--- src/rtl/cpu_pkg.sv ---
// Shared definitions for the 16-bit CPU front end.
//   - instruction field positions (opcode / rd / rs1 / rs2)
//   - opcode encodings seen by the ALU
//   - register-file geometry
package cpu_pkg;

   localparam int NUM_REGS = 16;
   localparam int REG_AW   = 4;

   localparam int OPC_MSB = 15;
   localparam int OPC_LSB = 12;
   localparam int RD_MSB  = 11;
   localparam int RD_LSB  = 8;
   localparam int RS1_MSB = 7;
   localparam int RS1_LSB = 4;
   localparam int RS2_MSB = 3;
   localparam int RS2_LSB = 0;

   typedef logic [REG_AW-1:0] reg_addr_t;

   localparam logic [3:0] OPC_ADD  = 4'b0000;
   localparam logic [3:0] OPC_SUB  = 4'b0001;
   localparam logic [3:0] OPC_AND  = 4'b0010;
   localparam logic [3:0] OPC_OR   = 4'b0011;
   localparam logic [3:0] OPC_XOR  = 4'b0100;
   localparam logic [3:0] OPC_NOT  = 4'b0101;
   localparam logic [3:0] OPC_SHL  = 4'b0110;
   localparam logic [3:0] OPC_SHR  = 4'b0111;
   localparam logic [3:0] OPC_ROL  = 4'b1000;
   localparam logic [3:0] OPC_ROR  = 4'b1001;
   localparam logic [3:0] OPC_INC  = 4'b1010;
   localparam logic [3:0] OPC_DEC  = 4'b1011;
   localparam logic [3:0] OPC_MOV  = 4'b1100;
   localparam logic [3:0] OPC_CMP  = 4'b1101;
   localparam logic [3:0] OPC_SHL4 = 4'b1110;
   localparam logic [3:0] OPC_SHR4 = 4'b1111;

   function automatic bit is_zero_reg(input reg_addr_t addr);
      return addr == '0;
   endfunction

endpackage

--- src/rtl/regfile_core.sv ---
// 16-entry register file: two combinational read ports, one synchronous
// write port. R0 always reads zero and ignores writes.
// Ports:
//   clk, rst_n         clock, synchronous active-low reset (clears R1..R15)
//   raddr_a/rdata_a    read port A
//   raddr_b/rdata_b    read port B
//   we/waddr/wdata     write port, takes effect on the rising edge
// Reads see the array contents before the edge, so a same-cycle write to
// the register being read is not forwarded.
module regfile_core
   import cpu_pkg::*;
#(
   parameter int WIDTH = 16
) (
   input  logic             clk,
   input  logic             rst_n,
   input  reg_addr_t        raddr_a,
   output logic [WIDTH-1:0] rdata_a,
   input  reg_addr_t        raddr_b,
   output logic [WIDTH-1:0] rdata_b,
   input  logic             we,
   input  reg_addr_t        waddr,
   input  logic [WIDTH-1:0] wdata
);

   logic [WIDTH-1:0] regs [NUM_REGS];

   always_ff @(posedge clk) begin
      if (!rst_n) begin
         for (int i = 0; i < NUM_REGS; i++) begin
            regs[i] <= '0;
         end
      end else if (we && !is_zero_reg(waddr)) begin
         regs[waddr] <= wdata;
      end
   end

   // R0 is muxed to zero so it never depends on reset having been applied.
   assign rdata_a = is_zero_reg(raddr_a) ? '0 : regs[raddr_a];
   assign rdata_b = is_zero_reg(raddr_b) ? '0 : regs[raddr_b];

endmodule

--- src/rtl/alu_operand_stage.sv ---
// Decode + register-file stage feeding the ALU.
// Splits instr into opcode/rd/rs1/rs2, drives op1/op2 from the register
// file combinationally, writes alu_result back to rd on the next edge,
// latches the ALU zero/overflow flags and counts retired instructions.
// Ports:
//   clk, rst_n            clock, synchronous active-low reset
//   instr, instr_valid    instruction word and its execute strobe
//   clr_flags             clear flag_z/flag_v when no instruction executes
//   opcode, op1, op2      to ALU (follow instr regardless of instr_valid)
//   alu_result/zero/ovf   from ALU
//   flag_z, flag_v        registered flags
//   retired               wrapping count of executed instructions
// Build option: STICKY_OVF_EN makes flag_v accumulate overflow until
// cleared by clr_flags or reset.
module alu_operand_stage
   import cpu_pkg::*;
#(
   parameter int WIDTH     = 16,
   parameter int CNT_WIDTH = 16
) (
   input  logic                 clk,
   input  logic                 rst_n,
   input  logic [15:0]          instr,
   input  logic                 instr_valid,
   input  logic                 clr_flags,
   output logic [3:0]           opcode,
   output logic [WIDTH-1:0]     op1,
   output logic [WIDTH-1:0]     op2,
   input  logic [WIDTH-1:0]     alu_result,
   input  logic                 alu_zero,
   input  logic                 alu_ovf,
   output logic                 flag_z,
   output logic                 flag_v,
   output logic [CNT_WIDTH-1:0] retired
);

   reg_addr_t rd, rs1, rs2;

   assign opcode = instr[OPC_MSB:OPC_LSB];
   assign rd     = instr[RD_MSB:RD_LSB];
   assign rs1    = instr[RS1_MSB:RS1_LSB];
   assign rs2    = instr[RS2_MSB:RS2_LSB];

   regfile_core #(.WIDTH(WIDTH)) u_regfile (
      .clk     (clk),
      .rst_n   (rst_n),
      .raddr_a (rs1),
      .rdata_a (op1),
      .raddr_b (rs2),
      .rdata_b (op2),
      .we      (instr_valid),
      .waddr   (rd),
      .wdata   (alu_result)
   );

   always_ff @(posedge clk) begin
      if (!rst_n) begin
         flag_z  <= 1'b0;
         flag_v  <= 1'b0;
         retired <= '0;
      end else if (instr_valid) begin
         flag_z  <= alu_zero;
`ifdef STICKY_OVF_EN
         // A same-edge clear drops the accumulated history; this
         // instruction's overflow still registers.
         flag_v  <= clr_flags ? alu_ovf : (flag_v | alu_ovf);
`else
         flag_v  <= alu_ovf;
`endif
         retired <= retired + 1'b1;
      end else if (clr_flags) begin
         flag_z  <= 1'b0;
         flag_v  <= 1'b0;
      end
   end

endmodule
--- config.mk ---
export PLATFORM = asap7
export DESIGN_NAME = alu_operand_stage
export DESIGN_NICKNAME = d
export VERILOG_FILES = /design/src/rtl/cpu_pkg.sv /design/src/rtl/regfile_core.sv /design/src/rtl/alu_operand_stage.sv
export SDC_FILE = /design/constraint.sdc
export NUM_CORES = 1
export LEC_CHECK = 0
export ABC_CLOCK_PERIOD_IN_PS = 1110
export BUFFER_PORTS_ARGS = -buffer_cell BUFx2_ASAP7_75t_R
export CORE_MARGIN = 1
export CORE_UTILIZATION = 40
export CORNER = WC
export DETAILED_ROUTE_END_ITERATION = 8
export HOLD_SLACK_MARGIN = 10.0
export PLACE_DENSITY_LB_ADDON = 0.05
export SKIP_LAST_GASP = 1
export SLEW_MARGIN = 15
export SYNTH_ARGS = -nofsm -noshare
export SYNTH_HDL_FRONTEND = slang
export SYNTH_SLANG_ARGS = --single-unit
--- constraint.sdc ---
# times in ps, capacitances in fF
create_clock -name clk -period 1110 [get_ports clk]
set_input_delay 222 -clock clk [delete_from_list [all_inputs] [get_ports clk]]
set_output_delay 222 -clock clk [all_outputs]
set_load 0.5 [all_outputs]
==> results of run 1 <==
## through the flow
step | total power [uW] | setup WS, ps | cell area, um^2 | hold WS [ps]
floorplan | 286.5 | 402.0 | 218.7 | 105.1
global placement | 301.6 | 215.6 | 219.4 | 111.7
detailed placement | 301.5 | 205.3 | 219.4 | 114.6
CTS | 473.7 | 206.6 | 226.3 | 113.6
global route | 483.1 | 186.7 | 227.4 | 119.0
finish | 472.8 | 188.9 | 227.4 | 114.1
## flip-flops by register name, indices dropped and copies added (netlist names)
signal / count
u_regfile.regs: 240
retired: 16
flag_v: 1
flag_z: 1
## synthesized netlist by cell type (all sizes together)
| master | n |
|---|---|
| DFFHQN | 258 |
| OAI21 | 3 |
| INV | 273 |
| AND3 | 259 |
| AND5 | 6 |
| OR5 | 8 |
| OR3 | 74 |
| AO33 | 32 |
| AO21 | 314 |
| NAND2 | 201 |
| OR2 | 3 |
| NAND3 | 1 |
| OA21 | 64 |
| NOR3 | 2 |
| AO221 | 32 |
| OR4 | 15 |
| BUF | 168 |
| OA211 | 128 |
| AND2 | 47 |
| NOR2 | 42 |
| AND4 | 2 |
| XNOR2 | 3 |
## area by class of cell
cell class / instances / area share [%]
multi-input cells: 1236 / 51.94
flip-flops and latches: 258 / 33.08
inverters: 273 / 5.282
repair buffers: 120 / 4.494
clock buffers: 31 / 3.006
well taps: 172 / 2.205
## worst min-delay path by stage
stage | depth (start not counted) | start | slack, ps | end
final | 2 | retired[8] | 114 | retired[8]
after global routing | 2 | retired[8] | 119 | retired[8]
after CTS | 2 | retired[8] | 114 | retired[8]
after detailed placement | 2 | retired[8] | 115 | retired[8]
after global placement | 2 | retired[8] | 112 | retired[8]
after floorplan | 2 | retired[8] | 105 | retired[8]
## layout by cell type, fill, tap and decap left out, types with 4 or more instances in the layout
master      n
AND2x2     47
AND3x1    259
AND5x1      6
AO21x1    313
AO221x1    32
AO33x2     32
BUFx16f    16
BUFx2     104
BUFx4f     11
BUFx5       5
BUFx6f      8
BUFx8       4
DFFHQNx1  258
INVx1     268
INVx2       5
NAND2x1   201
NOR2x1     40
OA211x2   128
OA21x2     64
OR3x1      74
OR4x1      13
OR5x1       8
## worst max-delay path: cells and delay by family
kind | cells | cell delay, ps
buffers and inverters | 3 | 207
AO/OA/AOI/OAI | 2 | 119
AND/OR/NAND/NOR | 1 | 115
## power by group
part	switching, uW	leakage (uW)	internal, uW	total (uW)
clock	80.4	0.141	96.6	177
sequential	2.03	0.652	222	224
combinational	39.5	2.03	30.0	71.5
## metal layers
metal,track usage [%],share of wire (%)
M7,0.1128,0.084
M6,0.1457,0.25
M5,1.927,2.2
M4,3.265,9.8
M3,26.87,49
M2,30.17,39
## logic make-up (layout without fill, tap and decap cells)
kind of cell	after synthesis	in the layout	share of synthesized area, %
buffers and inverters	441	424	11.57
XOR/XNOR	3	3	0.2200
AO/OA/AOI/OAI	573	573	26.81
flip-flops	258	258	34.41
AND/OR/NAND/NOR	660	660	26.99
==> results.cfg, run 1 <==
[sta]
relSlewSlack_pct = 13.75
setup-violations-final = 0
period_share_pct = 82.98
setup_tns_ps = 0
finalHoldViolCount = 0
worst_clock_skew_ps = 5.282
tightest_slew_ps = 276.0
rsz0062_at_grt = false
min_period_ps = 921.1
fmax_ghz = 1.086
maxSlewViolCount = 0

[route]
route.m3.wl_mm = 3.504
routed_wirelength_mm = 7.169
drc = 0
wl_m2_mm = 2.781
vias = 18276
wl_m4_um = 702
dr.pass1.iters = 4
dr.first_iter.drc_count = 629
vias_per_cell = 8.744
avgRoutedWirePerCell_um = 3.430
antenna_left = 0

[synthesis]
syn_inst = 1935
seq_area_frac_synth_pct = 34.41
synth_area_leaders = DFFHQNx1 (34%), AO21x1 (13%), AND3x1 (10%), NAND2x1 (8.0%), OA211x2 (6.8%)
syn_nets = 1973
syn_avg_cell_area_um2 = 0.1130
synth.top_cell.area_share_pct = 34.41
synth-seq-cells = 258
yosysTopAreaCell = DFFHQNx1
netlist-cell-type-count = 29
yosysWarnings = 1
syn_area_um2 = 218.7

[placement]
port_buffers = 83
dp_hpwl_mm = 4.466
dp.cells = 2052
gp_congestion = 0.6083

[worst_setup_path]
regToRegEndpoint = retired[13]
end_kind = output pin
criticalPathCategory = input port to output pin
rr_worst_depth = 4
worst-r2r-setup-slack_ps = 711
regToRegStartpoint = retired[5]
cp.required_ps = 888
cpMaxStageDelayCell = INVx2
start_kind = input port
crit_path_start = instr[0]
cp.arrival_ps = 699
path_cells = BUFx6f > INVx2 > AND2x2 > AO221x1 > AO33x2 > BUFx2
slowest_delay_ps = 136
cp-endpoint = op2[5]
cp_max_fo = 35

[final_layout]
final_nets = 1945
multiInputGateArea_um2 = 118.1
antenna_cells = 0
layout-drive-gt1-share_pct = 22.94
final_cells = 2090
fill_cells = 2738
final_util_pct = 41.99
regArea_um2 = 75.23
area_delta_synth_final_pct = 4.021

[grt]
grt_max_degree = 128
grt.overflow.total = 0
grtUsageTotal_pct = 12.90
grt_pass1_wl_mm = 9.982
grt_pass1_vias = 15427

[cts]
clk_latency_ps = 126
ctsHoldBuffers = 0
cts_root_buf = BUFx8
cts.sinks = 258
clock_path_buffers = 3
path_clk_slew_ps = 22
cts_tree = done
cts_buffers = 18
cts_max_level = 1
cts_setup_buffers = 0
cts_resized = 0

[pwr]
powerDensity_nw_per_um2 = 2079
vdd_drop_max_uv = 817.4
p_leak_uw = 2.825

[min_path]
hp-class = flop to flop

[die]
die_area_um2 = 644.1
die_h_um = 25.38
num_io_pins = 92
die_w_um = 25.38
core_um2 = 541.7
start_util_pct = 40.37
fp-row-count = 86

[job]
maxCapViolCount = 0

[run_status]
run_status = finished, final reports clean
(Power assumes the default switching activity.)
==> run 2, diff against run 1 <==
--- a/config.mk
+++ b/config.mk
@@ -5,7 +5,8 @@
 export SDC_FILE = /design/constraint.sdc
 export NUM_CORES = 1
 export LEC_CHECK = 0
-export ABC_CLOCK_PERIOD_IN_PS = 1110
+export ABC_AREA = 1
+export ABC_CLOCK_PERIOD_IN_PS = 860
 export BUFFER_PORTS_ARGS = -buffer_cell BUFx2_ASAP7_75t_R
 export CORE_MARGIN = 1
 export CORE_UTILIZATION = 40
==> constraint.sdc (replaced) <==
# times in ps, capacitances in fF
create_clock -name clk -period 860 [get_ports clk]
set_input_delay 172 -clock clk [delete_from_list [all_inputs] [get_ports clk]]
set_output_delay 172 -clock clk [all_outputs]
set_load 0.5 [all_outputs]
==> results.cfg, run 2 <==
[run_status]
run_status = finished, final reports clean

[cts]
ctsHoldBuffers = 0
cts.sinks = 258
cts_setup_buffers = 0
cts_tree = done
cts_resized = 0
cts_root_buf = BUFx8
clock_path_buffers = 3
cts_max_level = 1
path_clk_slew_ps = 21
cts_buffers = 18
clk_latency_ps = 126

[final_layout]
area_delta_synth_final_pct = 2.066
antenna_cells = 0
reg.largest.list = u_regfile.regs x240, retired x16
final_nets = 1862
layout-drive-gt1-share_pct = 14.50
layout_commonest_cell = OAI21x1
fill_cells = 2987
largest-register = u_regfile.regs
final_cell_area_um2 = 239.1
mostFrequentLayoutCells = OAI21x1 (377), DFFHQNx1 (258), OR3x1 (191)
largest_register_ffs = 240

[synthesis]
yosysMostFrequentCell = OAI21x1
syn_avg_cell_area_um2 = 0.1261
syn_inst = 1857
synth_area_leaders = DFFHQNx1 (32%), OAI21x1 (19%), AOI21x1 (7.6%), OR3x1 (7.1%), NAND2x1 (4.2%)
syn_nets = 1895
synth_ff_type = DFFHQNx1
yosysWarnings = 1
netlist_top_cells_count = OAI21x1 (377), DFFHQNx1 (258), OR3x1 (191)
yosysTopAreaCell = DFFHQNx1
synth.top_cell.area_share_pct = 32.12
seq_area_frac_synth_pct = 32.12
synthArstFlopShare_pct = 0
synth-seq-cells = 258
netlist-cell-type-count = 32
syn_area_um2 = 234.2

[pwr]
power.share.clock_pct = 38.3
p_int_uw = 444.3
power_frac_comb_pct = 15.1
pwr-share-seq_pct = 46.7
powerDensity_nw_per_um2 = 2605
p_leak_uw = 2.965
p_sw_share_pct = 28.20
switching_power_uw = 175.6
vdd_drop_max_uv = 1052

[die]
die_h_um = 26.20
num_io_pins = 92
fp-row-count = 89
die_w_um = 26.20
die_area_um2 = 686.3
start_util_pct = 40.38
core_um2 = 580.0

[sta]
worst_clock_skew_ps = 5.995
finalHoldViolCount = 0
min_period_ps = 747.9
period_share_pct = 86.96
fmax_ghz = 1.337
tightest_slew_ps = 266.3
setup_tns_ps = 0
maxSlewViolCount = 0
setup-violations-final = 0
rsz0062_at_grt = false
relSlewSlack_pct = 16.78
fin_ws_ps = 112.2

[worst_setup_path]
path_depth = 9
cp.required_ps = 688
cpMaxStageDelayCell = BUFx6f
cp.arrival_ps = 576
rr_worst_depth = 5
end_kind = output pin
start_kind = input port
slowest_delay_ps = 76
path_cells = BUFx3 > INVx6 > BUFx6f > AOI21x1 > OAI21x1 > AOI21x1 > NOR2x1 > OAI21x1 > BUFx2
cp_max_fo = 41
cp_top_family = buffers and inverters
criticalPathCategory = input port to output pin
cp.buffers_inverters = 4

[placement]
place_worst_setup_slack_ps = 120.7
post_dp_cell_area_um2 = 231.9
gp_congestion = 0.5846
port_buffers = 83
dp_hpwl_mm = 4.591

[route]
wl_m2_mm = 2.712
avgRoutedWirePerCell_um = 3.344
wl_m4_um = 527
dr.first_iter.drc_count = 228
routed_wirelength_mm = 6.731
dr.pass1.iters = 4
drc = 0
vias_per_cell = 8.598
vias = 17308
route.m3.wl_mm = 3.384
antenna_left = 0

[grt]
grt_pass1_wl_mm = 9.771
grt_max_degree = 66
grt.overflow.total = 0
grtUsageTotal_pct = 11.78
grt_pass1_vias = 15579

[min_path]
hp-class = flop to flop
min_path_cells = 1

[job]
maxCapViolCount = 0
==> run 2: power by group through the flow <==
stage	clock (uW)	combinational, uW	sequential (uW)
final	239	93.7	291
after floorplan	0	78.9	299
after detailed placement	0	93.6	300
after global placement	0	93.4	300
after global routing	249	98.0	290
after CTS	240	93.7	291
==> run 2: per-layer routing <==
metal / global-route usage [%] / up-vias / part of all wire (%)
M1: - / 6343 / -
M5: 1.335 / 4 / 1.6
M6: 0.01843 / 0 / 0
M7: 0 / - / 0
M4: 2.441 / 82 / 7.8
M2: 27.93 / 10024 / 40
M3: 25.08 / 855 / 50
==> run 2: worst paths after layout <==
check             slack (ps)                   end                 start
hold reg to reg           76  u_regfile.regs[7][1]  u_regfile.regs[7][1]
hold / removal            76  u_regfile.regs[7][1]  u_regfile.regs[7][1]
setup / recovery         112                op1[5]              instr[4]
setup reg to reg         507            retired[8]            retired[1]
==> run 2: metrics by stage <==
stage	power [uW]	hold slack [ps]	utilization, %	std cells
6_report	622.9	76.01	41.22	2013
5_1_grt	637.8	69.27	41.22	2013
4_1_cts	624.9	70.44	41.22	2013
3_5_place_dp	393.4	76.26	39.98	1982
3_3_place_gp	393.2	75.90	39.98	1982
2_1_floorplan	378.2	74.05	-	1857
==> run 2: area by class of cell <==
type                            instances  area, um^2  share of cell area, %
Clock buffer                           29       7.013                  2.933
Inverter                              163       7.509                  3.141
Timing Repair Buffer                  134       10.44                  4.367
Multi-Input combinational cell       1249       133.5                  55.86
Tap cell                              178       5.190                  2.171
Sequential cell                       258       75.23                  31.47
Clock inverter                          2      0.1458                0.06099
==> run 2: cells by family (layout without fill, tap and decap cells) <==
kind of cell	after synthesis	in the layout	share of synthesized area, %
AOI/OAI and AO/OA	751	751	37.51
and+or+nand+nor	498	498	19.50
buffers and inverters	350	328	10.87
DFF	258	258	32.12
==> run 3, diff against run 2 <==
--- a/config.mk
+++ b/config.mk
@@ -8,6 +8,7 @@
 export ABC_AREA = 1
 export ABC_CLOCK_PERIOD_IN_PS = 860
 export BUFFER_PORTS_ARGS = -buffer_cell BUFx2_ASAP7_75t_R
+export CORE_ASPECT_RATIO = 0.75
 export CORE_MARGIN = 1
 export CORE_UTILIZATION = 40
 export CORNER = WC
@@ -15,7 +16,6 @@
 export HOLD_SLACK_MARGIN = 10.0
 export PLACE_DENSITY_LB_ADDON = 0.05
 export SKIP_LAST_GASP = 1
-export SLEW_MARGIN = 15
 export SYNTH_ARGS = -nofsm -noshare
 export SYNTH_HDL_FRONTEND = slang
 export SYNTH_SLANG_ARGS = --single-unit
==> constraint.sdc (replaced) <==
# times in ps, capacitances in fF
create_clock -name clk -period 860 [get_ports clk]
set_input_delay 172 -clock clk [delete_from_list [all_inputs] [get_ports clk]]
set_output_delay 172 -clock clk [all_outputs]
set_load 5 [all_outputs]
==> results.cfg, run 3 (same netlist as run 2, synthesis figures left out) <==
[run_status]
run_status = finished, final reports clean

[cts]
cts_setup_buffers = 0
cts.sinks = 258
cts_root_buf = BUFx8
clock_path_buffers = 3
cts_buffers = 17
cts_resized = 0
cts_tree = done
path_clk_slew_ps = 22
cts_max_level = 1
ctsHoldBuffers = 0
clk_latency_ps = 123

[route]
vias_per_cell = 8.736
vias = 17691
antenna_left = 0
route.m3.wl_mm = 3.497
routed_wirelength_mm = 7.053
avgRoutedWirePerCell_um = 3.483
dr.first_iter.drc_count = 226
drc = 0
wl_m2_mm = 2.883
dr.pass1.iters = 4
wl_m4_um = 565

[sta]
rsz0062_at_grt = false
period_share_pct = 89.56
fmax_ghz = 1.298
setup-violations-final = 0
worst_clock_skew_ps = 5.866
min_period_ps = 770.3
whs_ps = 75.65
relSlewSlack_pct = 21.88
maxSlewViolCount = 0
tightest_slew_ps = 250.0
setup_tns_ps = 0
finalHoldViolCount = 0

[final_layout]
antenna_cells = 0
reg.largest.list = u_regfile.regs x240, retired x16
layout_commonest_cell = OAI21x1
final_nets = 1861
area_delta_synth_final_pct = 2.278
largest_register_ffs = 240
mostFrequentLayoutCells = OAI21x1 (377), DFFHQNx1 (258), OR3x1 (191)
layout-drive-gt1-share_pct = 14.36
largest-register = u_regfile.regs
fill_cells = 2994

[die]
die_h_um = 22.96
die_w_um = 29.94
core_um2 = 579.3
die_area_um2 = 687.4
fp-row-count = 77
num_io_pins = 92
start_util_pct = 40.43

[worst_setup_path]
cp.arrival_ps = 598
cp_max_fo = 38
cp.required_ps = 688
slowest_delay_ps = 88
start_kind = input port
criticalPathCategory = input port to output pin
end_kind = output pin
path_cells = BUFx3 > INVx4 > BUFx5 > AOI21x1 > OAI21x1 > AOI21x1 > NOR2x1 > OAI21x1 > BUFx2
cp.buffers_inverters = 4
cp_top_family = buffers and inverters
cpMaxStageDelayCell = BUFx5

[grt]
grt_max_degree = 65
grt_pass1_wl_mm = 10.09
grt_pass1_vias = 15788
grt.overflow.total = 0
grtUsageTotal_pct = 12.12

[pwr]
p_leak_uw = 2.971
powerDensity_nw_per_um2 = 2620
vdd_drop_max_uv = 1428

[job]
maxCapViolCount = 0

[placement]
port_buffers = 83
dp_hpwl_mm = 4.533
gp_congestion = 0.5651

[min_path]
hp-class = flop to flop
==> run 3: path summary, 6_finish.rpt <==
path                             start              endpoint  slack (ps)  cells after the start
hold reg to reg   u_regfile.regs[7][5]  u_regfile.regs[7][5]          76                      1
hold / removal    u_regfile.regs[7][5]  u_regfile.regs[7][5]          76                      1
setup reg to reg            retired[1]            retired[9]         502                      6
setup / recovery              instr[1]               op2[10]          90                      9
==> run 3: stage by stage <==
stage | power [uW] | instances | area [um^2] | setup WS, ps | util, %
6_report | 627.7 | 2025 | 239.6 | 89.74 | 41.35
5_1_grt | 641.7 | 2025 | 239.6 | 80.04 | 41.35
4_1_cts | 629.0 | 2025 | 239.6 | 100.2 | 41.35
3_5_place_dp | 400.9 | 1997 | 232.6 | 102.8 | 40.16
3_3_place_gp | 400.8 | 1997 | 232.6 | 103.6 | 40.16
2_1_floorplan | 384.5 | 1857 | 234.2 | 258.6 | -
==> run 3: worst register-to-register path: cells and delay by family, from the launching register on <==
kind / cells / stage delay [ps]
AND/OR/NAND/NOR: 5 / 215
flip-flops: 1 / 96
AO/OA/AOI/OAI: 1 / 25
==> run 3: power breakdown <==
part           internal, uW  switching [uW]
combinational          27.0            72.3
sequential              286            3.83
clock                   130             105
==> run 3: cell type report <==
type	instances	area (um^2)	share of cell area [%]
clock inverters	1	0.07290	0.03043
inverters	163	7.509	3.134
clock buffers	27	6.867	2.867
repair buffers	134	10.72	4.473
flip-flops and latches	258	75.23	31.40
multi-input cells	1249	133.5	55.74
well taps	193	5.628	2.349
==> run 3: layer usage <==
metal | vias up | part of all wire, % | GRT usage (%)
M3 | 966 | 50 | 25.26
M6 | 2 | 0 | 0
M4 | 119 | 8.0 | 2.508
M2 | 10261 | 41 | 29.63
M7 | - | 0.028 | 0
M5 | 4 | 1.5 | 1.147
M1 | 6339 | - | -
